This run uses the ASAP7 PDK with modified .lib files. The gates' delay, capacitance and power values were changed, so the results differ from those of the original ASAP7. The other PDK files (.lef, .gds, wire RC) are unchanged.

$ cat src/rtl/fetch_stage.sv
// Instruction-fetch stage with the IF/ID pipeline register for the 5-stage MIPS core.
// Define BRANCH_DELAY_SLOT_EN to keep the delay-slot instruction on a redirect instead of flushing it.
module fetch_stage #(
  parameter int                       N_BITS_PC    = 32,
  parameter int                       N_BITS_INSTR = 32,
  parameter int                       N_BITS_REG   = 5,
  parameter logic [N_BITS_INSTR-1:0]  HALT_WORD    = {N_BITS_INSTR{1'b1}}
) (
  input  logic                    i_clk,
  input  logic                    i_rst_n,
  input  logic                    i_enable,
  input  logic                    i_stall,
  input  logic                    i_redirect,
  input  logic [N_BITS_PC-1:0]    i_redirect_pc,
  output logic [N_BITS_PC-1:0]    o_imem_addr,
  input  logic [N_BITS_INSTR-1:0] i_imem_data,
  output logic [N_BITS_PC-1:0]    o_pc,
  output logic [N_BITS_INSTR-1:0] o_instr_ifid,
  output logic [N_BITS_PC-1:0]    o_pc4_ifid,
  output logic [N_BITS_REG-1:0]   o_rs_ifid,
  output logic [N_BITS_REG-1:0]   o_rt_ifid,
  output logic                    o_valid_ifid,
  output logic                    o_halt
);

  localparam logic [N_BITS_PC-1:0] PC_STEP = N_BITS_PC'(4);

  logic [N_BITS_PC-1:0]    pc_q, pc_d;
  logic [N_BITS_INSTR-1:0] instr_q, instr_d;
  logic [N_BITS_PC-1:0]    pc4_q, pc4_d;
  logic                    valid_q, valid_d;
  logic                    halt_q, halt_d;
  logic [N_BITS_PC-1:0]    pc_plus4;
  logic                    fetched_halt;

  // Targets are word aligned; the two low bits of the redirect address are dropped.
  logic unused_redirect_lsbs;
  assign unused_redirect_lsbs = ^i_redirect_pc[1:0];

  assign pc_plus4     = pc_q + PC_STEP;
  assign fetched_halt = (i_imem_data == HALT_WORD);

  always_comb begin
    pc_d    = pc_q;
    instr_d = instr_q;
    pc4_d   = pc4_q;
    valid_d = valid_q;
    halt_d  = halt_q;
    if (i_enable && !halt_q) begin
      if (i_redirect) begin
        pc_d = {i_redirect_pc[N_BITS_PC-1:2], 2'b00};
`ifdef BRANCH_DELAY_SLOT_EN
        instr_d = i_imem_data;
        pc4_d   = pc_plus4;
        valid_d = 1'b1;
        halt_d  = fetched_halt;
`else
        instr_d = '0;
        pc4_d   = '0;
        valid_d = 1'b0;
`endif
      end else if (!i_stall) begin
        pc_d    = pc_plus4;
        instr_d = i_imem_data;
        pc4_d   = pc_plus4;
        valid_d = 1'b1;
        halt_d  = fetched_halt;
      end
    end
  end

  always_ff @(posedge i_clk or negedge i_rst_n) begin
    if (!i_rst_n) begin
      pc_q    <= '0;
      instr_q <= '0;
      pc4_q   <= '0;
      valid_q <= 1'b0;
      halt_q  <= 1'b0;
    end else begin
      pc_q    <= pc_d;
      instr_q <= instr_d;
      pc4_q   <= pc4_d;
      valid_q <= valid_d;
      halt_q  <= halt_d;
    end
  end

  assign o_imem_addr  = pc_q;
  assign o_pc         = pc_q;
  assign o_instr_ifid = instr_q;
  assign o_pc4_ifid   = pc4_q;
  assign o_rs_ifid    = instr_q[25:21];
  assign o_rt_ifid    = instr_q[20:16];
  assign o_valid_ifid = valid_q;
  assign o_halt       = halt_q;

endmodule
$ cat config.mk
export PLATFORM = asap7
export DESIGN_NAME = fetch_stage
export DESIGN_NICKNAME = d
export VERILOG_FILES = /design/src/rtl/fetch_stage.sv
export SDC_FILE = /design/constraint.sdc
export NUM_CORES = 1
export LEC_CHECK = 0
export BUFFER_PORTS_ARGS = -buffer_cell BUFx2_ASAP7_75t_R
export CAP_MARGIN = 20
export CORE_MARGIN = 1
export CORE_UTILIZATION = 51
export CORNER = TC
export DETAILED_ROUTE_END_ITERATION = 7
export PLACE_DENSITY = 0.9
export SLEW_MARGIN = 20
export SYNTH_ARGS = -nofsm -noshare
export SYNTH_HDL_FRONTEND = slang
export SYNTH_SLANG_ARGS = --single-unit
export TC_NLDM_LIB_FILES = /design/modified/asap7sc7p5t_AO_RVT_TT_nldm_211120.lib /design/modified/asap7sc7p5t_INVBUF_RVT_TT_nldm_220122.lib /design/modified/asap7sc7p5t_OA_RVT_TT_nldm_211120.lib /design/modified/asap7sc7p5t_SIMPLE_RVT_TT_nldm_211120.lib /design/modified/asap7sc7p5t_SEQ_RVT_TT_nldm_220123.lib
$ cat constraint.sdc
# times in ps, capacitances in fF
create_clock -name i_clk -period 260 [get_ports i_clk]
set_input_delay 26 -clock i_clk [delete_from_list [all_inputs] [get_ports i_clk]]
set_output_delay 26 -clock i_clk [all_outputs]
set_load 2 [all_outputs]
$ cat asap7_excerpts/config.mk
# Some lines of asap7/config.mk
# A value set with ?= is a default, which the design's own settings replace.
export DONT_USE_CELLS          = *x1p*_ASAP7* *xp*_ASAP7*
export DONT_USE_CELLS          += SDF* ICG*
export PLACE_DENSITY ?= 0.60
export MIN_ROUTING_LAYER       ?= M2
export MIN_CLK_ROUTING_LAYER   ?= M4
export MAX_ROUTING_LAYER       ?= M7
$ cat asap7_excerpts/tech.lef
# Some lines of asap7/lef/asap7_tech_1x_201209.lef
LAYER M2
  TYPE ROUTING ;
  DIRECTION HORIZONTAL ;
  WIDTH 0.018 ;
  PITCH 0.045 0.036 ;
END M2
LAYER M3
  TYPE ROUTING ;
  DIRECTION VERTICAL ;
  PITCH 0.036 ;
  WIDTH 0.018 ;
END M3
LAYER M4
  TYPE ROUTING ;
  DIRECTION HORIZONTAL ;
  PITCH 0.048 ;
  WIDTH 0.024 ;
END M4
LAYER M5
  TYPE ROUTING ;
  DIRECTION VERTICAL ;
  PITCH 0.048 ;
  WIDTH 0.024 ;
END M5
LAYER M6
  TYPE ROUTING ;
  DIRECTION HORIZONTAL ;
  PITCH 0.064 ;
  WIDTH 0.032 ;
END M6
LAYER M7
  TYPE ROUTING ;
  DIRECTION VERTICAL ;
  PITCH 0.064 ;
  WIDTH 0.032 ;
  TYPE ROUTING ;
  DIRECTION VERTICAL ;
END M7
# Some lines of asap7/lef/asap7sc7p5t_28_R_1x_220121a.lef
SITE asap7sc7p5t
  CLASS CORE ;
  SIZE 0.054 BY 0.270 ;
END asap7sc7p5t
$ cat asap7_excerpts/setRC.tcl
# Some lines of asap7/setRC.tcl
# kohm/um and fF/um, for estimates until the routed wires are extracted.
set_layer_rc -layer M2 -resistance 4.62311E-02 -capacitance 1.84542E-01
set_layer_rc -layer M3 -resistance 3.63251E-02 -capacitance 1.53955E-01
set_layer_rc -layer M4 -resistance 2.03083E-02 -capacitance 1.89434E-01
set_layer_rc -layer M5 -resistance 1.93005E-02 -capacitance 1.71593E-01
set_layer_rc -layer M6 -resistance 1.18619E-02 -capacitance 1.76146E-01
set_layer_rc -layer M7 -resistance 1.25311E-02 -capacitance 1.47030E-01
set_wire_rc -signal -resistance 3.23151E-02 -capacitance 1.73323E-01
set_wire_rc -clock -resistance 5.13971E-02 -capacitance 1.44549E-01
$ cat asap7_excerpts/modified/cells.lib
/* modified .lib: these are not the original PDK's values */
/* An excerpt, not the whole library; the values are the modified ones that the flow read. Cells:
   for some kinds of gate, the type with the most total area after synthesis of run 1. Some cells of
   the worst setup path after synthesis of run 1 are included. Some of that path's arcs have their
   delay table, with only the index points near the path's slews and loads. Where several tables fit
   an arc's edges, the slowest sets its delay; tables that set no delay on this path are left out.
   The other tables are samples, cut to their first index points. Units and nominal conditions, the
   same in each file, are given once. Everything else is left out. */
/* /design/modified/asap7sc7p5t_AO_RVT_TT_nldm_211120.lib (modified) */
library (asap7sc7p5t_AO_RVT_TT_nldm_211120) {
  delay_model : table_lookup;
  capacitive_load_unit (1,ff);
  leakage_power_unit : "1pW";
  time_unit : "1ps";
  voltage_unit : "1V";
  nom_voltage : 0.7;
  lu_table_template (delay_template_7x7_x1) {
    variable_1 : input_net_transition;
    variable_2 : total_output_net_capacitance;
  }
  power_lut_template (power_template_7x7_x1) {
    variable_1 : input_transition_time;
    variable_2 : total_output_net_capacitance;
  }
  cell (AO22x1_ASAP7_75t_R) {
    area : 0.13122;
    leakage_power () {
      value : 190.834;
    }
    pin (Y) {
      direction : output;
      function : "(A1 * A2) + (B1 * B2)";
      internal_power () {
        related_pin : "B2";
        when : "(!A1 * !A2 * B1)";
        rise_power (power_template_7x7_x1) {
          index_1 ("5, 10, 20");
          index_2 ("0.72, 1.44");
          values ( \
            "0.123461, 0.128521", \
            "0.120095, 0.124638", \
            "0.114405, 0.117396" \
          );
        }
      }
    }
    pin (A1) {
      direction : input;
      capacitance : 0.380752;
    }
    pin (A2) {
      direction : input;
      capacitance : 0.416748;
    }
    pin (B1) {
      direction : input;
      capacitance : 0.404871;
    }
    pin (B2) {
      direction : input;
      capacitance : 0.431911;
    }
  }
  cell (AO32x1_ASAP7_75t_R) {
    area : 0.11664;
    pin (Y) {
      direction : output;
      function : "(A1 * A2 * A3) + (B1 * B2)";
      timing () {
        related_pin : "A3";
        timing_sense : positive_unate;
        timing_type : combinational;
        when : "(A1 * A2 * B1 * !B2)";
        cell_fall (delay_template_7x7_x1) {
          index_1 ("10, 20");
          index_2 ("0.72, 1.44, 2.88");
          values ( \
            "30.9417, 34.3457, 40.0207", \
            "33.581, 36.9934, 42.6878" \
          );
        }
      }
    }
    pin (A1) {
      direction : input;
      capacitance : 0.512447;
    }
    pin (A2) {
      direction : input;
      capacitance : 0.425209;
    }
    pin (A3) {
      direction : input;
      capacitance : 0.474634;
    }
    pin (B1) {
      direction : input;
      capacitance : 0.451912;
    }
    pin (B2) {
      direction : input;
      capacitance : 0.409156;
    }
  }
}
/* /design/modified/asap7sc7p5t_INVBUF_RVT_TT_nldm_220122.lib (modified) */
library (asap7sc7p5t_INVBUF_RVT_TT_nldm_211120) {
  lu_table_template (delay_template_7x7_x1) {
    variable_1 : input_net_transition;
    variable_2 : total_output_net_capacitance;
  }
  power_lut_template (power_template_7x7_x1) {
    variable_1 : input_transition_time;
    variable_2 : total_output_net_capacitance;
  }
  cell (BUFx2_ASAP7_75t_R) {
    area : 0.0729;
    leakage_power () {
      value : 186.904;
    }
    pin (Y) {
      direction : output;
      function : "A";
      internal_power () {
        related_pin : "A";
        rise_power (power_template_7x7_x1) {
          index_1 ("5, 10");
          index_2 ("1.44, 2.88, 5.76");
          values ( \
            "0.156414, 0.163894, 0.170648", \
            "0.153133, 0.159992, 0.167641" \
          );
        }
      }
    }
    pin (A) {
      direction : input;
      capacitance : 0.523593;
    }
  }
  cell (BUFx6f_ASAP7_75t_R) {
    area : 0.1458;
    pin (Y) {
      direction : output;
      function : "A";
      timing () {
        related_pin : "A";
        timing_sense : positive_unate;
        timing_type : combinational;
        cell_fall (delay_template_7x7_x1) {
          index_1 ("5, 10, 20");
          index_2 ("5.76, 11.52, 23.04");
          values ( \
            "12.492, 15.0862, 19.717", \
            "13.756, 16.3555, 20.9933", \
            "16.2004, 18.8002, 23.427" \
          );
        }
      }
    }
    pin (A) {
      direction : input;
      capacitance : 1.17881;
    }
  }
  cell (INVx1_ASAP7_75t_R) {
    area : 0.04374;
    leakage_power () {
      value : 77.2498;
    }
    pin (Y) {
      direction : output;
      function : "!A";
      timing () {
        related_pin : "A";
        timing_sense : negative_unate;
        timing_type : combinational;
        cell_rise (delay_template_7x7_x1) {
          index_1 ("5, 10");
          index_2 ("0.72, 1.44");
          values ( \
            "5.18036, 7.38094", \
            "6.52452, 8.71193" \
          );
        }
      }
    }
    pin (A) {
      direction : input;
      capacitance : 0.787309;
    }
  }
}
/* /design/modified/asap7sc7p5t_OA_RVT_TT_nldm_211120.lib (modified) */
library (asap7sc7p5t_OA_RVT_TT_nldm_211120) {
  lu_table_template (delay_template_7x7_x1) {
    variable_1 : input_net_transition;
    variable_2 : total_output_net_capacitance;
  }
  cell (OAI21x1_ASAP7_75t_R) {
    area : 0.11664;
    leakage_power () {
      value : 222.735;
    }
    pin (Y) {
      direction : output;
      function : "(!A1 * !A2) + (!B)";
      timing () {
        related_pin : "A1";
        timing_sense : negative_unate;
        timing_type : combinational;
        cell_rise (delay_template_7x7_x1) {
          index_1 ("5, 10");
          index_2 ("0.72, 1.44");
          values ( \
            "6.92217, 8.83154", \
            "7.93856, 9.86709" \
          );
        }
      }
    }
    pin (A1) {
      direction : input;
      capacitance : 1.21252;
    }
    pin (A2) {
      direction : input;
      capacitance : 1.03822;
    }
    pin (B) {
      direction : input;
      capacitance : 1.36325;
    }
  }
}
/* /design/modified/asap7sc7p5t_SIMPLE_RVT_TT_nldm_211120.lib (modified) */
library (asap7sc7p5t_SIMPLE_RVT_TT_nldm_211120) {
  lu_table_template (delay_template_7x7_x1) {
    variable_1 : input_net_transition;
    variable_2 : total_output_net_capacitance;
  }
  cell (AND3x1_ASAP7_75t_R) {
    area : 0.08748;
    leakage_power () {
      value : 220.664;
    }
    pin (Y) {
      direction : output;
      function : "(A * B * C)";
      timing () {
        related_pin : "A";
        timing_sense : positive_unate;
        timing_type : combinational;
        cell_rise (delay_template_7x7_x1) {
          index_1 ("5, 10");
          index_2 ("0.72, 1.44");
          values ( \
            "21.4651, 25.1719", \
            "22.735, 26.4881" \
          );
        }
      }
    }
    pin (A) {
      direction : input;
      capacitance : 0.807964;
    }
    pin (B) {
      direction : input;
      capacitance : 0.757631;
    }
    pin (C) {
      direction : input;
      capacitance : 0.756637;
    }
  }
  cell (NAND2x1_ASAP7_75t_R) {
    area : 0.08748;
    leakage_power () {
      value : 108.57;
    }
    pin (Y) {
      direction : output;
      function : "(!A) + (!B)";
      timing () {
        related_pin : "A";
        timing_sense : negative_unate;
        timing_type : combinational;
        cell_rise (delay_template_7x7_x1) {
          index_1 ("5, 10, 20");
          index_2 ("0.72, 1.44");
          values ( \
            "6.33003, 8.13819", \
            "7.37642, 9.24394", \
            "9.60793, 11.4402" \
          );
        }
      }
    }
    pin (A) {
      direction : input;
      capacitance : 1.29714;
    }
    pin (B) {
      direction : input;
      capacitance : 1.29733;
    }
  }
  cell (NOR2x1_ASAP7_75t_R) {
    area : 0.08748;
    leakage_power () {
      value : 141.148;
    }
    pin (Y) {
      direction : output;
      function : "(!A * !B)";
      timing () {
        related_pin : "B";
        timing_sense : negative_unate;
        timing_type : combinational;
        cell_rise (delay_template_7x7_x1) {
          index_1 ("10, 20, 40");
          index_2 ("0.72, 1.44");
          values ( \
            "8.93637, 11.711", \
            "11.2957, 14.5592", \
            "14.4216, 18.7808" \
          );
        }
      }
    }
    pin (A) {
      direction : input;
      capacitance : 1.4019;
    }
    pin (B) {
      direction : input;
      capacitance : 1.42405;
    }
  }
  cell (OR3x2_ASAP7_75t_R) {
    area : 0.10206;
    pin (Y) {
      direction : output;
      function : "(A) + (B) + (C)";
      timing () {
        related_pin : "A";
        timing_sense : positive_unate;
        timing_type : combinational;
        cell_fall (delay_template_7x7_x1) {
          index_1 ("5, 10");
          index_2 ("1.44, 2.88, 5.76");
          values ( \
            "25.509, 28.7506, 33.9117", \
            "26.3352, 29.57, 34.7354" \
          );
        }
      }
    }
    pin (A) {
      direction : input;
      capacitance : 0.674264;
    }
    pin (B) {
      direction : input;
      capacitance : 0.628268;
    }
    pin (C) {
      direction : input;
      capacitance : 0.661736;
    }
  }
  cell (OR4x1_ASAP7_75t_R) {
    area : 0.10206;
    leakage_power () {
      value : 200.749;
    }
    pin (Y) {
      direction : output;
      function : "(A) + (B) + (C) + (D)";
      timing () {
        related_pin : "D";
        timing_sense : positive_unate;
        timing_type : combinational;
        cell_fall (delay_template_7x7_x1) {
          index_1 ("20, 40");
          index_2 ("2.88, 5.76");
          values ( \
            "39.1757, 47.7911", \
            "41.8019, 50.4146" \
          );
        }
      }
    }
    pin (A) {
      direction : input;
      capacitance : 0.679639;
    }
    pin (B) {
      direction : input;
      capacitance : 0.629115;
    }
    pin (C) {
      direction : input;
      capacitance : 0.624466;
    }
    pin (D) {
      direction : input;
      capacitance : 0.646644;
    }
  }
  cell (TIEHIx1_ASAP7_75t_R) {
    area : 0.04374;
    leakage_power () {
      value : 2.05179;
    }
    pin (H) {
      direction : output;
      function : "1";
    }
  }
  cell (XNOR2x2_ASAP7_75t_R) {
    area : 0.16038;
    leakage_power () {
      value : 276.748;
    }
    pin (Y) {
      direction : output;
      function : "(A * B) + (!A * !B)";
      timing () {
        related_pin : "A";
        timing_sense : positive_unate;
        timing_type : combinational;
        when : "B";
        cell_rise (delay_template_7x7_x1) {
          index_1 ("5, 10, 20");
          index_2 ("1.44, 2.88");
          values ( \
            "22.5675, 26.3761", \
            "23.7574, 27.5655", \
            "26.0743, 29.8697" \
          );
        }
      }
    }
    pin (A) {
      direction : input;
      capacitance : 1.15746;
    }
    pin (B) {
      direction : input;
      capacitance : 1.11901;
    }
  }
}
/* /design/modified/asap7sc7p5t_SEQ_RVT_TT_nldm_220123.lib (modified) */
library (asap7sc7p5t_SEQ_RVT_TT_nldm_220123) {
  lu_table_template (delay_template_7x7) {
    variable_1 : input_net_transition;
    variable_2 : total_output_net_capacitance;
  }
  power_lut_template (passive_power_template_7x1) {
    variable_1 : input_transition_time;
  }
  cell (DFFASRHQNx1_ASAP7_75t_R) {
    area : 0.37908;
    leakage_power () {
      value : 605.966;
    }
    pin (QN) {
      direction : output;
      function : "IQN";
      timing () {
        related_pin : "CLK";
        timing_sense : non_unate;
        timing_type : rising_edge;
        cell_fall (delay_template_7x7) {
          index_1 ("5, 10");
          index_2 ("2.88, 5.76, 11.52");
          values ( \
            "53.7729, 64.5162, 81.808", \
            "55.1563, 65.8996, 83.1952" \
          );
        }
      }
    }
    pin (CLK) {
      direction : input;
      capacitance : 0.45827;
      internal_power () {
        when : "(!D * !RESETN * !SETN * !QN)";
        rise_power (passive_power_template_7x1) {
          index_1 ("5, 10, 20");
          values ( \
            "0.328427, 0.324853, 0.31885" \
          );
        }
      }
    }
    pin (D) {
      direction : input;
      capacitance : 0.556062;
    }
    pin (RESETN) {
      direction : input;
      capacitance : 0.732392;
    }
    pin (SETN) {
      direction : input;
      capacitance : 1.06866;
    }
    ff (IQN,IQNN) {
      clear : "!SETN";
      clocked_on : "CLK";
      next_state : "!D";
      preset : "!RESETN";
    }
  }
}
# results with the modified .lib
# ---- Yosys cells after proc, flatten, opt, wreduce, memory -nomap -nowiden
# Cells that the tools add are included.
dict set report word_totals {
  ff_bits 98
  output_inout_bits 140
}
dict set report classes {
  n_addsub 1
  n_eq_ne 2
  mux 7
  n_bitwise 2
  reduce_logical 4
}
# cell count
set ops {}
lappend ops {{32-bit 2-to-1 mux} 5}
lappend ops {{32-bit by 3-bit adder with 32-bit output (second input constant)} 1}
lappend ops {{32-bit == test (second input constant)} 1}
lappend ops {{3-bit AND reduction} 1}
lappend ops {{1-bit 2-to-1 mux} 2}
lappend ops {{2-bit by 1-bit != test with 1-bit output (second input constant)} 1}
lappend ops {{1-bit inverter} 2}
lappend ops {{2-bit AND reduction} 1}
lappend ops {{1-bit logical AND} 1}
lappend ops {{1-bit zero test} 1}

# ---- Longest topological paths before layout
# Gate-level depths: netlist of run 1.
dict set report depth {
  ltp_word 3
  ltp_mapped 8
  depth_no_buf 5
}

# ---- Worst setup path before layout of run 1
# OpenSTA, ideal clock, no wires.
dict set report synth_timing {
  path_kind {flip-flop to flip-flop}
  startpoint {reg pc_q[13] (netlist: o_imem_addr[13])}
  endpoint {reg pc_q[29] (netlist: o_imem_addr[29])}
  setup_time_ps 16.1
  arrival_time_ps 225.6
  required_time_ps 243.9
  path_slack_ps 18.3
  stages_incl_launch_ff 7
  n_path_buf 1
  cell_sequence {DFFASRHQNx1 OR4x1 OR3x1 BUFx6f OR3x2 AO32x1 NOR2x1}
}
dict set report synth_between {
  elab_chain_cells 3
}
# element line_no
set synth_lines {}
lappend synth_lines {{start: declaration} 28} ;# logic [N_BITS_PC-1:0] pc_q, pc_d;
lappend synth_lines {{start signal: assignment} 80} ;# pc_q <= pc_d;
lappend synth_lines {{32-bit by 3-bit adder with 32-bit output} 40} ;# assign pc_plus4 = pc_q + PC_STEP;
lappend synth_lines {{32-bit 2-to-1 mux} 62} ;# end else if (!i_stall) begin
lappend synth_lines {{32-bit 2-to-1 mux} 50} ;# if (i_redirect) begin
# No other way between the ends. The select of a mux whose other input is x is not followed.
# A chain may end at the register's enable or synchronous reset.

# ---- Worst setup path in the final report of run 1
dict set report layout_timing {
  startpoint {reg pc_q[4] (netlist: o_imem_addr[4])}
  endpoint {reg pc_q[29] (netlist: o_imem_addr[29])}
}
# The elaborated chain is that of the path after synthesis.

# ---- Cells and area after synthesis of run 1, for the excerpt's cell types
# cell_type count total_area_um2
set synth_cell_usage {}
lappend synth_cell_usage {DFFASRHQNx1 95 36.013}
lappend synth_cell_usage {AO22x1 43 5.642}
lappend synth_cell_usage {BUFx2 73 5.322}
lappend synth_cell_usage {INVx1 100 4.374}
lappend synth_cell_usage {AO32x1 17 1.983}
lappend synth_cell_usage {OR4x1 18 1.837}
lappend synth_cell_usage {NAND2x1 20 1.750}
lappend synth_cell_usage {OAI21x1 14 1.633}
lappend synth_cell_usage {AND3x1 14 1.225}
lappend synth_cell_usage {NOR2x1 10 0.875}
lappend synth_cell_usage {BUFx6f 4 0.583}
lappend synth_cell_usage {XNOR2x2 3 0.481}
lappend synth_cell_usage {OR3x2 2 0.204}
lappend synth_cell_usage {TIEHIx1 1 0.044}
lappend synth_cell_usage {{types not in the excerpt (21)} 145 14.463}
lappend synth_cell_usage {total 559 76.428}

# ---- Worst setup path after synthesis of run 1, arc by arc
# OpenSTA, ideal clock, no wires.
dict set report synth_path_start {
  path_kind {flip-flop to flip-flop}
  launch_clk_at_ps 0.0
}
# cell_type arc edges input_slew_ps fanout load_cap_fF cell_delay_ps
set synth_arcs {}
lappend synth_arcs {DFFASRHQNx1 {CLK -> QN} {rise -> fall} 0.0 5 4.51 58.5}
lappend synth_arcs {OR4x1 {D -> Y} {fall -> fall} 38.8 5 3.91 44.7}
lappend synth_arcs {OR3x1 {C -> Y} {fall -> fall} 27.6 2 1.81 29.4}
lappend synth_arcs {BUFx6f {A -> Y} {fall -> fall} 15.1 10 8.51 16.2}
lappend synth_arcs {OR3x2 {A -> Y} {fall -> fall} 9.9 4 3.61 30.9}
lappend synth_arcs {AO32x1 {A3 -> Y} {fall -> fall} 17.2 1 1.42 36.2}
lappend synth_arcs {NOR2x1 {B -> Y} {fall -> rise} 16.3 1 0.56 9.7}
dict set report synth_capture {
  arrival_time_ps 225.6
  required_time_ps 243.9
  path_slack_ps 18.3
}

# results with the modified .lib
==> results of run 1 <==
logic make-up after synthesis:
group                     share of synthesized area [%]
buffers and inverters                              13.9
xor gates and xnor gates                          0.858
AOI/OAI and AO/OA                                  22.5
other                                             0.114
DFF                                                47.1
and+or+nand+nor                                    15.5
area by class of cell:
type	count	area, µm²	share of cell area, %
clock buffers	10	1.24	1.25
tie cells	99	4.33	4.36
repair buffers	273	20.6	20.8
inverters	100	4.37	4.40
clock inverters	6	0.437	0.440
flip-flops and latches	95	36.0	36.3
multi-input cells	281	29.7	29.9
well taps	90	2.62	2.64
placed cells by master, fill, tap and decap left out, types with 3 or more instances in the layout:
cell,count
AND5x1,6
DFFASRHQNx1,95
OAI21x1,14
OR4x1,18
AO22x1,43
INVx2,3
AND3x1,14
NOR2x1,10
TIELOx1,4
OA211x2,6
AOI22x1,3
OR3x1,20
XNOR2x2,3
BUFx2,235
AO32x1,17
AO21x1,43
INVx4,3
BUFx4,9
OR2x2,15
NAND2x1,20
BUFx3,36
TIEHIx1,95
OR5x1,4
AOI21x1,5
AO221x1,3
INVx1,100
OA21x2,7
AND2x2,10
AND4x1,8
sequential cells by signal, indices dropped and copies added, names as in the netlist:
register	count
o_instr_ifid	32
o_pc4_ifid	31
o_imem_addr	30
o_halt	1
o_valid_ifid	1
through the flow:
step | instances | setup WS [ps]
finish | 954 | 11.2
global route | 954 | 7.26
CTS | 952 | 13.1
detailed placement | 905 | 16.1
global placement | 905 | 16.6
floorplan | 656 | 18.3
routing by layer:
layer / vias up / track usage, % / share of wire (%)
M1: 2366 / - / -
M2: 3503 / 26.5 / 32
M3: 694 / 21.8 / 46
M4: 99 / 4.15 / 17
M5: 0 / 3.79 / 4.8
M6: 0 / 0 / 0
M7: - / 0 / 0
cell usage after synthesis:
| library cell | instances | area share (%) |
|---|---|---|
| TIEHIx1 | 1 | 0.057 |
| OAI22x1 | 2 | 0.38 |
| OR3x2 | 2 | 0.27 |
| OA22x2 | 1 | 0.19 |
| OAI21x1 | 14 | 2.1 |
| NAND2x1 | 20 | 2.3 |
| TIELOx1 | 1 | 0.057 |
| OR4x1 | 18 | 2.4 |
| BUFx6f | 4 | 0.76 |
| OA21x2 | 7 | 0.93 |
| AO221x1 | 3 | 0.57 |
| XNOR2x1 | 1 | 0.23 |
| AO22x1 | 43 | 7.4 |
| BUFx2 | 73 | 7.0 |
| AND3x1 | 14 | 1.6 |
| OR5x1 | 4 | 0.61 |
| AOI22x1 | 3 | 0.57 |
| INVx1 | 100 | 5.7 |
| AO21x1 | 44 | 5.0 |
| OR3x1 | 20 | 2.3 |
| AOI211x1 | 2 | 0.46 |
| OA33x2 | 1 | 0.19 |
| OR2x2 | 15 | 1.7 |
| AND5x1 | 6 | 0.92 |
| AND4x1 | 8 | 1.1 |
| AOI21x1 | 5 | 0.76 |
| BUFx3 | 3 | 0.34 |
| NOR2x1 | 10 | 1.1 |
| AO22x2 | 2 | 0.38 |
| BUFx4f | 1 | 0.15 |
| AO32x1 | 17 | 2.6 |
| OA211x2 | 6 | 0.92 |
| XNOR2x2 | 3 | 0.63 |
| DFFASRHQNx1 | 95 | 47 |
| AND2x2 | 10 | 1.1 |
what timing repair did:
action	4_1_cts	5_1_grt
hold buffers	31	2
gates resized for setup	0	0
hold endpoints to repair	48	2
worst paths after layout:
path / slack (ps) / cells past startpoint / endpoint / start
min in group asynchronous: 4 / 2 / o_instr_ifid[11] / i_rst_n
min reg2reg: 44 / 1 / o_pc4_ifid[3] / o_pc4_ifid[3]
max: 11 / 5 / o_imem_addr[29] / o_imem_addr[4]
max reg2reg: 11 / 5 / o_imem_addr[29] / o_imem_addr[4]
max in group asynchronous: 170 / 3 / o_imem_addr[3] / i_rst_n
min: 3 / 2 / o_instr_ifid[5] / i_imem_data[5]
power breakdown:
part           switching, mW  total (mW)  leakage [nW]  internal (mW)
Sequential            0.0325       0.510          32.2          0.478
Combinational          0.237       0.421          78.8          0.184
Clock                  0.153       0.242          2.87         0.0888
critical path, stage by stage (launching register included):
cell         delay (ps)
DFFASRHQNx1          50
OR4x1                50
OR3x1                44
OR3x2                39
AO32x1               37
NOR2x1               10
==> impl_metrics.env, run 1 <==
export IMPL_fin_setup_tns_ps=0
export IMPL_drive_gt1_share_pct=39.0
export IMPL_hold_violations=0
export IMPL_status="completed"
export IMPL_slew_headroom_pct=65.0
export IMPL_clock_latency_ps=44
export IMPL_initial_utilization_pct=51.5
export IMPL_n_fill_cell=773
export IMPL_drc=0
export IMPL_vdd_ir_drop_max_mv=3.32
export IMPL_yosysSeqAreaShare_pct=47.1
export IMPL_fmax_ghz=4.02
export IMPL_power_mw=1.17
export IMPL_postCtsSetupBuffers=0
export IMPL_grt_usage_pct=11.4
export IMPL_synth_cell_types=35
export IMPL_wl_m2_um=619
export IMPL_wire_per_inst_um=2.05
export IMPL_p_leak_nw=114
export IMPL_final_net_count=928
export IMPL_fin_crit_sh_pct=95.7
export IMPL_hp_class="primary input to flip-flop"
export IMPL_max_cap_violations=0
export IMPL_dp_hpwl_um=1410
export IMPL_power_density_nw_per_um2=11800
export IMPL_hold_slack_ps=3.13
export IMPL_num_antenna_cells=0
export IMPL_ys_ff_latch=95
export IMPL_final_util_pct=67.0
export IMPL_drtIter0Drc=234
export IMPL_clock_skew_ps=3.31
export IMPL_drt_total_wl_um=1960
export IMPL_vias=6662
export IMPL_netlist_area_um2=76.4
export IMPL_wl_m3_um=900
export IMPL_syn_inst=559
export IMPL_clkTransAtPathRegs_ps=19
export IMPL_cp_required_ps=290
export IMPL_viasPerCell=6.98
export IMPL_clock_path_buffers=2
export IMPL_dieArea_um2=203
export IMPL_yosysWarnings=1
export IMPL_cts_max_level=3
export IMPL_clock_root_buffer="BUFx4"
export IMPL_num_rows=45
export IMPL_post_dp_cell_area_um2=95.3
export IMPL_slew_violations=0
export IMPL_cts_sinks=95
export IMPL_rsz0062_at_grt="no"
export IMPL_die_h_um=14.2
export IMPL_ant_nets=0
export IMPL_io_pins=209
export IMPL_grt_max_degree=61
export IMPL_grt_pass1_vias=6000
export IMPL_crit_arrival_ps=279
export IMPL_dr_pass1_iters=4
export IMPL_critPathMaxFanout=7
export IMPL_port_buffers=202
export IMPL_final_area_um2=99.3
export IMPL_start_kind="flip-flop"
export IMPL_cts_tree="done"
export IMPL_end_kind="flip-flop"
export IMPL_postSynthAreaPerCell_um2=0.137
export IMPL_core_area_um2=148
export IMPL_syn2layout_area_growth_pct=30.0
export IMPL_gr_total_overflow=0
export IMPL_grt_pass1_wl_um=2940
export IMPL_path_class="flip-flop to flip-flop"
export IMPL_dr_wl_m4_um=342
export IMPL_period_minus_slack_ps=249
export IMPL_tightest_slew_ps=112
export IMPL_cts_buffers=9
export IMPL_die_x_um=14.2
export IMPL_routabilityCongestion=0.594
export IMPL_setup_viol=0
Power figures use the tool's default switching activity.
==> run 2, diff against run 1 <==
==> constraint.sdc (replaced) <==
# times in ps, capacitances in fF
create_clock -name i_clk -period 260 [get_ports i_clk]
set_input_delay 13 -clock i_clk [delete_from_list [all_inputs] [get_ports i_clk]]
set_output_delay 13 -clock i_clk [all_outputs]
set_load 2 [all_outputs]
# results with the modified .lib
==> impl_metrics.env, run 2 (synthesized netlist as in run 1, its figures left out) <==
export IMPL_dp_cells=906
export IMPL_n_fill_cell=685
export IMPL_crit_chain="OR4x1, BUFx3, NOR2x1, BUFx3, AND3x1, OA211x2, AO21x1"
export IMPL_crit_arrival_ps=275
export IMPL_status="finished with violations"
export IMPL_drc=0
export IMPL_r2r_cells=7
export IMPL_critPathMaxFanout=7
export IMPL_fin_crit_sh_pct=94.5
export IMPL_port_buffers=202
export IMPL_power_mw=1.20
export IMPL_fmax_ghz=4.07
export IMPL_viasPerCell=6.85
export IMPL_crit_top_cell="BUFx3"
export IMPL_setup_viol=0
export IMPL_grt_pass1_wl_um=3060
export IMPL_max_stage_delay_ps=50
export IMPL_r2r_start="o_imem_addr[5]"
export IMPL_grt_max_degree=51
export IMPL_drive_gt1_share_pct=41.9
export IMPL_grt_pass1_vias=6290
export IMPL_clock_latency_ps=45
export IMPL_cts_sinks=95
export IMPL_power_density_nw_per_um2=11700
export IMPL_p_leak_nw=119
export IMPL_drt_total_wl_um=2030
export IMPL_fin_setup_tns_ps=0
export IMPL_rsz0062_at_grt="no"
export IMPL_final_util_pct=69.3
export IMPL_layout_commonest_cell="BUFx2"
export IMPL_clkTransAtPathRegs_ps=18
export IMPL_cts_buffers=9
export IMPL_clock_skew_ps=3.87
export IMPL_final_net_count=972
export IMPL_dp_hpwl_um=1400
export IMPL_slew_violations=0
export IMPL_die_x_um=14.2
export IMPL_stdcell_count=997
export IMPL_layout_common_cells="BUFx2, INVx1, DFFASRHQNx1, TIEHIx1"
export IMPL_wl_m3_um=949
export IMPL_hp_class="primary input to asynchronous set/reset pin"
export IMPL_slew_headroom_pct=53.3
export IMPL_die_h_um=14.2
export IMPL_period_minus_slack_ps=246
export IMPL_vias=6826
export IMPL_hold_buffers=76
export IMPL_vdd_ir_drop_max_mv=3.54
export IMPL_end_kind="flip-flop"
export IMPL_rrSetupSlack_ps=14
export IMPL_wire_per_inst_um=2.03
export IMPL_path_class="flip-flop to flip-flop"
export IMPL_fin_ws_ps=14.4
export IMPL_hold_violations=2
export IMPL_largest_reg_flops=32
export IMPL_io_pins=209
export IMPL_dr_wl_m4_um=360
export IMPL_syn2layout_area_growth_pct=34.5
export IMPL_violations="hold timing"
export IMPL_drtIter0Drc=259
export IMPL_dieArea_um2=203
export IMPL_dr_pass1_iters=4
export IMPL_tightest_slew_ps=149
export IMPL_initial_utilization_pct=51.5
export IMPL_startpoint="o_imem_addr[5]"
export IMPL_clock_root_buffer="BUFx4"
export IMPL_ant_nets=0
export IMPL_wl_m2_um=619
export IMPL_gr_total_overflow=0
export IMPL_core_area_um2=148
export IMPL_num_rows=45
export IMPL_num_antenna_cells=0
export IMPL_start_kind="flip-flop"
export IMPL_postCtsSetupBuffers=0
export IMPL_grt_usage_pct=12.0
export IMPL_cp_required_ps=290
export IMPL_slowest_stage="DFFASRHQNx1"
export IMPL_cts_max_level=3
export IMPL_cts_tree="done"
export IMPL_cts_resized=0
export IMPL_clock_path_buffers=2
export IMPL_routabilityCongestion=0.600
export IMPL_max_cap_violations=0
export IMPL_hold_slack_ps=-0.0778
export IMPL_dpl_worst_slack_ps=17.8
run 2: cell count changes in the layout (fill, tap and decap cells not counted), sizes merged:
cell and change:
BUF +48, INV -5
run 2: path summary, 6_finish.rpt:
| check | to |
|---|---|
| worst max-delay path | o_pc4_ifid[26] |
| worst min-delay path | o_instr_ifid[7] |
| worst max register to register | o_pc4_ifid[26] |
| worst min register to register | o_pc4_ifid[3] |
| max in group asynchronous | o_pc4_ifid[9] |
| min in group i_clk | o_imem_addr[28] |
run 2: cell type report:
class	count	area, µm²	area share, %
sequential	95	36.0	35.0
timing repair buffer	317	23.9	23.2
clock inverter	1	0.0583	0.0568
multi-input combinational	281	29.7	28.9
tap	90	2.62	2.55
clock buffer	14	1.82	1.77
tie	99	4.33	4.21
inverter	100	4.37	4.26
run 2: worst max-delay path: cells and delay by family, from the launching register on:
family / cells / cell delay [ps]
buffers and inverters: 2 / 43
DFF: 1 / 50
AOI/OAI and AO/OA: 2 / 36
and+or+nand+nor: 3 / 100
run 2: through the flow:
stage	cell area, µm²	hold slack [ps]
6_report	103	-0.0778
5_1_grt	103	0.163
4_1_cts	103	0.517
3_5_place_dp	95.3	33.1
3_3_place_gp	95.3	33.2
2_1_floorplan	80.7	-3.93
run 2: metal layers:
metal / vias to the layer above / share of wire (%) / GRT usage (%)
M5: 0 / 4.7 / 4.25
M1: 2453 / - / -
M4: 119 / 18 / 4.87
M7: - / 0 / 0
M3: 719 / 47 / 23.4
M2: 3535 / 31 / 26.6
M6: 0 / 0 / 0
run 2: power by group:
group / internal (mW) / switching, mW
logic: 0.192 / 0.239
registers: 0.478 / 0.0329
clock network: 0.118 / 0.140
total: 0.788 / 0.412
==> run 3, diff against run 2 <==
Settings changed: CTS_BUF_LIST set to BUFx4_ASAP7_75t_R BUFx8_ASAP7_75t_R, SETUP_SLACK_MARGIN set to 30.0, TNS_END_PERCENT set to 10.
# results with the modified .lib
==> impl_metrics.env, run 3 (synthesized netlist as in run 1, its figures left out) <==
export IMPL_die_h_um=14.2
export IMPL_max_cap_violations=0
export IMPL_core_area_um2=148
export IMPL_cp_required_ps=300
export IMPL_p_leak_nw=124
export IMPL_drt_total_wl_um=2090
export IMPL_drtIter0Drc=194
export IMPL_drive_gt1_share_pct=43.9
export IMPL_cts_buffers=9
export IMPL_final_area_um2=105
export IMPL_fin_crit_sh_pct=89.3
export IMPL_status="completed"
export IMPL_routabilityCongestion=0.589
export IMPL_largest_reg_flops=32
export IMPL_grt_pass1_wl_um=3140
export IMPL_wire_per_inst_um=2.04
export IMPL_fmax_ghz=4.31
export IMPL_ant_nets=0
export IMPL_crit_arrival_ps=272
export IMPL_final_net_count=995
export IMPL_gr_total_overflow=0
export IMPL_slowest_stage="DFFASRHQNx1"
export IMPL_fin_ws_ps=27.8
export IMPL_clkTransAtPathRegs_ps=21
export IMPL_slew_headroom_pct=65.5
export IMPL_n_fill_cell=683
export IMPL_crit_buf_inv=1
export IMPL_critPathMaxFanout=4
export IMPL_setup_viol=0
export IMPL_start_kind="flip-flop"
export IMPL_cp_depth=6
export IMPL_post_dp_cell_area_um2=95.1
export IMPL_grt_usage_pct=12.3
export IMPL_holdPathStages=3
export IMPL_clock_skew_ps=3.98
export IMPL_layout_commonest_cell="BUFx2"
export IMPL_r2r_cells=6
export IMPL_period_minus_slack_ps=232
export IMPL_initial_utilization_pct=51.5
export IMPL_final_util_pct=70.6
export IMPL_grt_pass1_vias=6225
export IMPL_viasPerCell=6.79
export IMPL_hold_violations=0
export IMPL_clock_root_buffer="BUFx4"
export IMPL_syn2layout_area_growth_pct=37.0
export IMPL_port_buffers=202
export IMPL_cts_tree="done"
export IMPL_cts_max_level=3
export IMPL_clock_path_buffers=2
export IMPL_tightest_slew_ps=110
export IMPL_vias=6930
export IMPL_grt_max_degree=60
export IMPL_dr_pass1_iters=4
export IMPL_die_x_um=14.2
export IMPL_hp_class="primary input to flip-flop"
export IMPL_end_kind="flip-flop"
export IMPL_dieArea_um2=203
export IMPL_dpl_worst_slack_ps=13.4
export IMPL_power_density_nw_per_um2=11300
export IMPL_vdd_ir_drop_max_mv=3.51
export IMPL_num_rows=45
export IMPL_clock_latency_ps=45
export IMPL_fin_setup_tns_ps=0
export IMPL_cts_sinks=95
export IMPL_crit_chain="BUFx3, OR5x1, OR3x1, OR4x1, AND3x1, AO21x1"
export IMPL_layout_common_cells="BUFx2, INVx1, DFFASRHQNx1, TIEHIx1, BUFx3"
export IMPL_io_pins=209
export IMPL_drc=0
export IMPL_path_class="flip-flop to flip-flop"
export IMPL_dp_hpwl_um=1410
export IMPL_num_antenna_cells=0
export IMPL_slew_violations=0
export IMPL_rsz0062_at_grt="yes"
export IMPL_max_stage_delay_ps=51
export IMPL_path_delay_family="simple AND/OR/NAND/NOR gates"
## run 3: changes by cell type in the layout (fill, tap and decap cells not counted), sizes merged
cell,change
BUF,+19
INV,+5
## run 3: layout make-up
class | instances | area (µm²) | area share [%]
multi-input combinational | 281 | 29.9 | 28.6
tap | 90 | 2.62 | 2.51
clock inverter | 6 | 0.452 | 0.432
tie | 99 | 4.33 | 4.13
inverter | 100 | 4.37 | 4.18
sequential | 95 | 36.0 | 34.4
clock buffer | 10 | 1.09 | 1.04
timing repair buffer | 340 | 25.9 | 24.8
## run 3: worst register-to-register path: stages (launching register included)
cell and delay, ps:
DFFASRHQNx1 51, BUFx3 19, OR5x1 38, OR3x1 36, OR4x1 39, AND3x1 23
AO21x1 23
## run 3: routing by layer
metal  GRT usage (%)  wire, µm
M4              4.67       378
M3              24.3       966
M6                 0         0
M7                 0         0
M5              4.08        98
M2              27.6       641
## run 3: final timing paths
path	startpoint	endpoint	slack (ps)
worst min-delay path	i_redirect_pc[24]	o_imem_addr[24]	3
worst min register to register	o_pc4_ifid[20]	o_pc4_ifid[20]	43
worst max-delay path	o_imem_addr[9]	o_pc4_ifid[22]	28
min in group asynchronous	i_rst_n	o_instr_ifid[20]	4
worst max register to register	o_imem_addr[9]	o_pc4_ifid[22]	28
max in group asynchronous	i_rst_n	o_instr_ifid[28]	201
## run 3: what timing repair did
item                       CTS  global route
pin swaps                    6             9
resized for setup            5             1
hold buffers                82             1
setup endpoints to repair   21            28
hold endpoints to repair    80             1
setup buffers                8            11
## run 3: report_power, final
part | total (mW) | internal (mW) | switching, mW
registers | 0.509 | 0.478 | 0.0308
logic | 0.447 | 0.200 | 0.247
clock network | 0.230 | 0.0775 | 0.152
## run 3: per-stage QoR
stage / total power [mW] / hold slack (ps) / cells
6_report: 1.18 / 2.56 / 1021
3_5_place_dp: 0.931 / 33.5 / 903
3_3_place_gp: 0.926 / 33.1 / 903
2_1_floorplan: 0.800 / -3.93 / 656
4_1_cts: 1.18 / 0.989 / 1009
5_1_grt: 1.22 / 0.134 / 1021
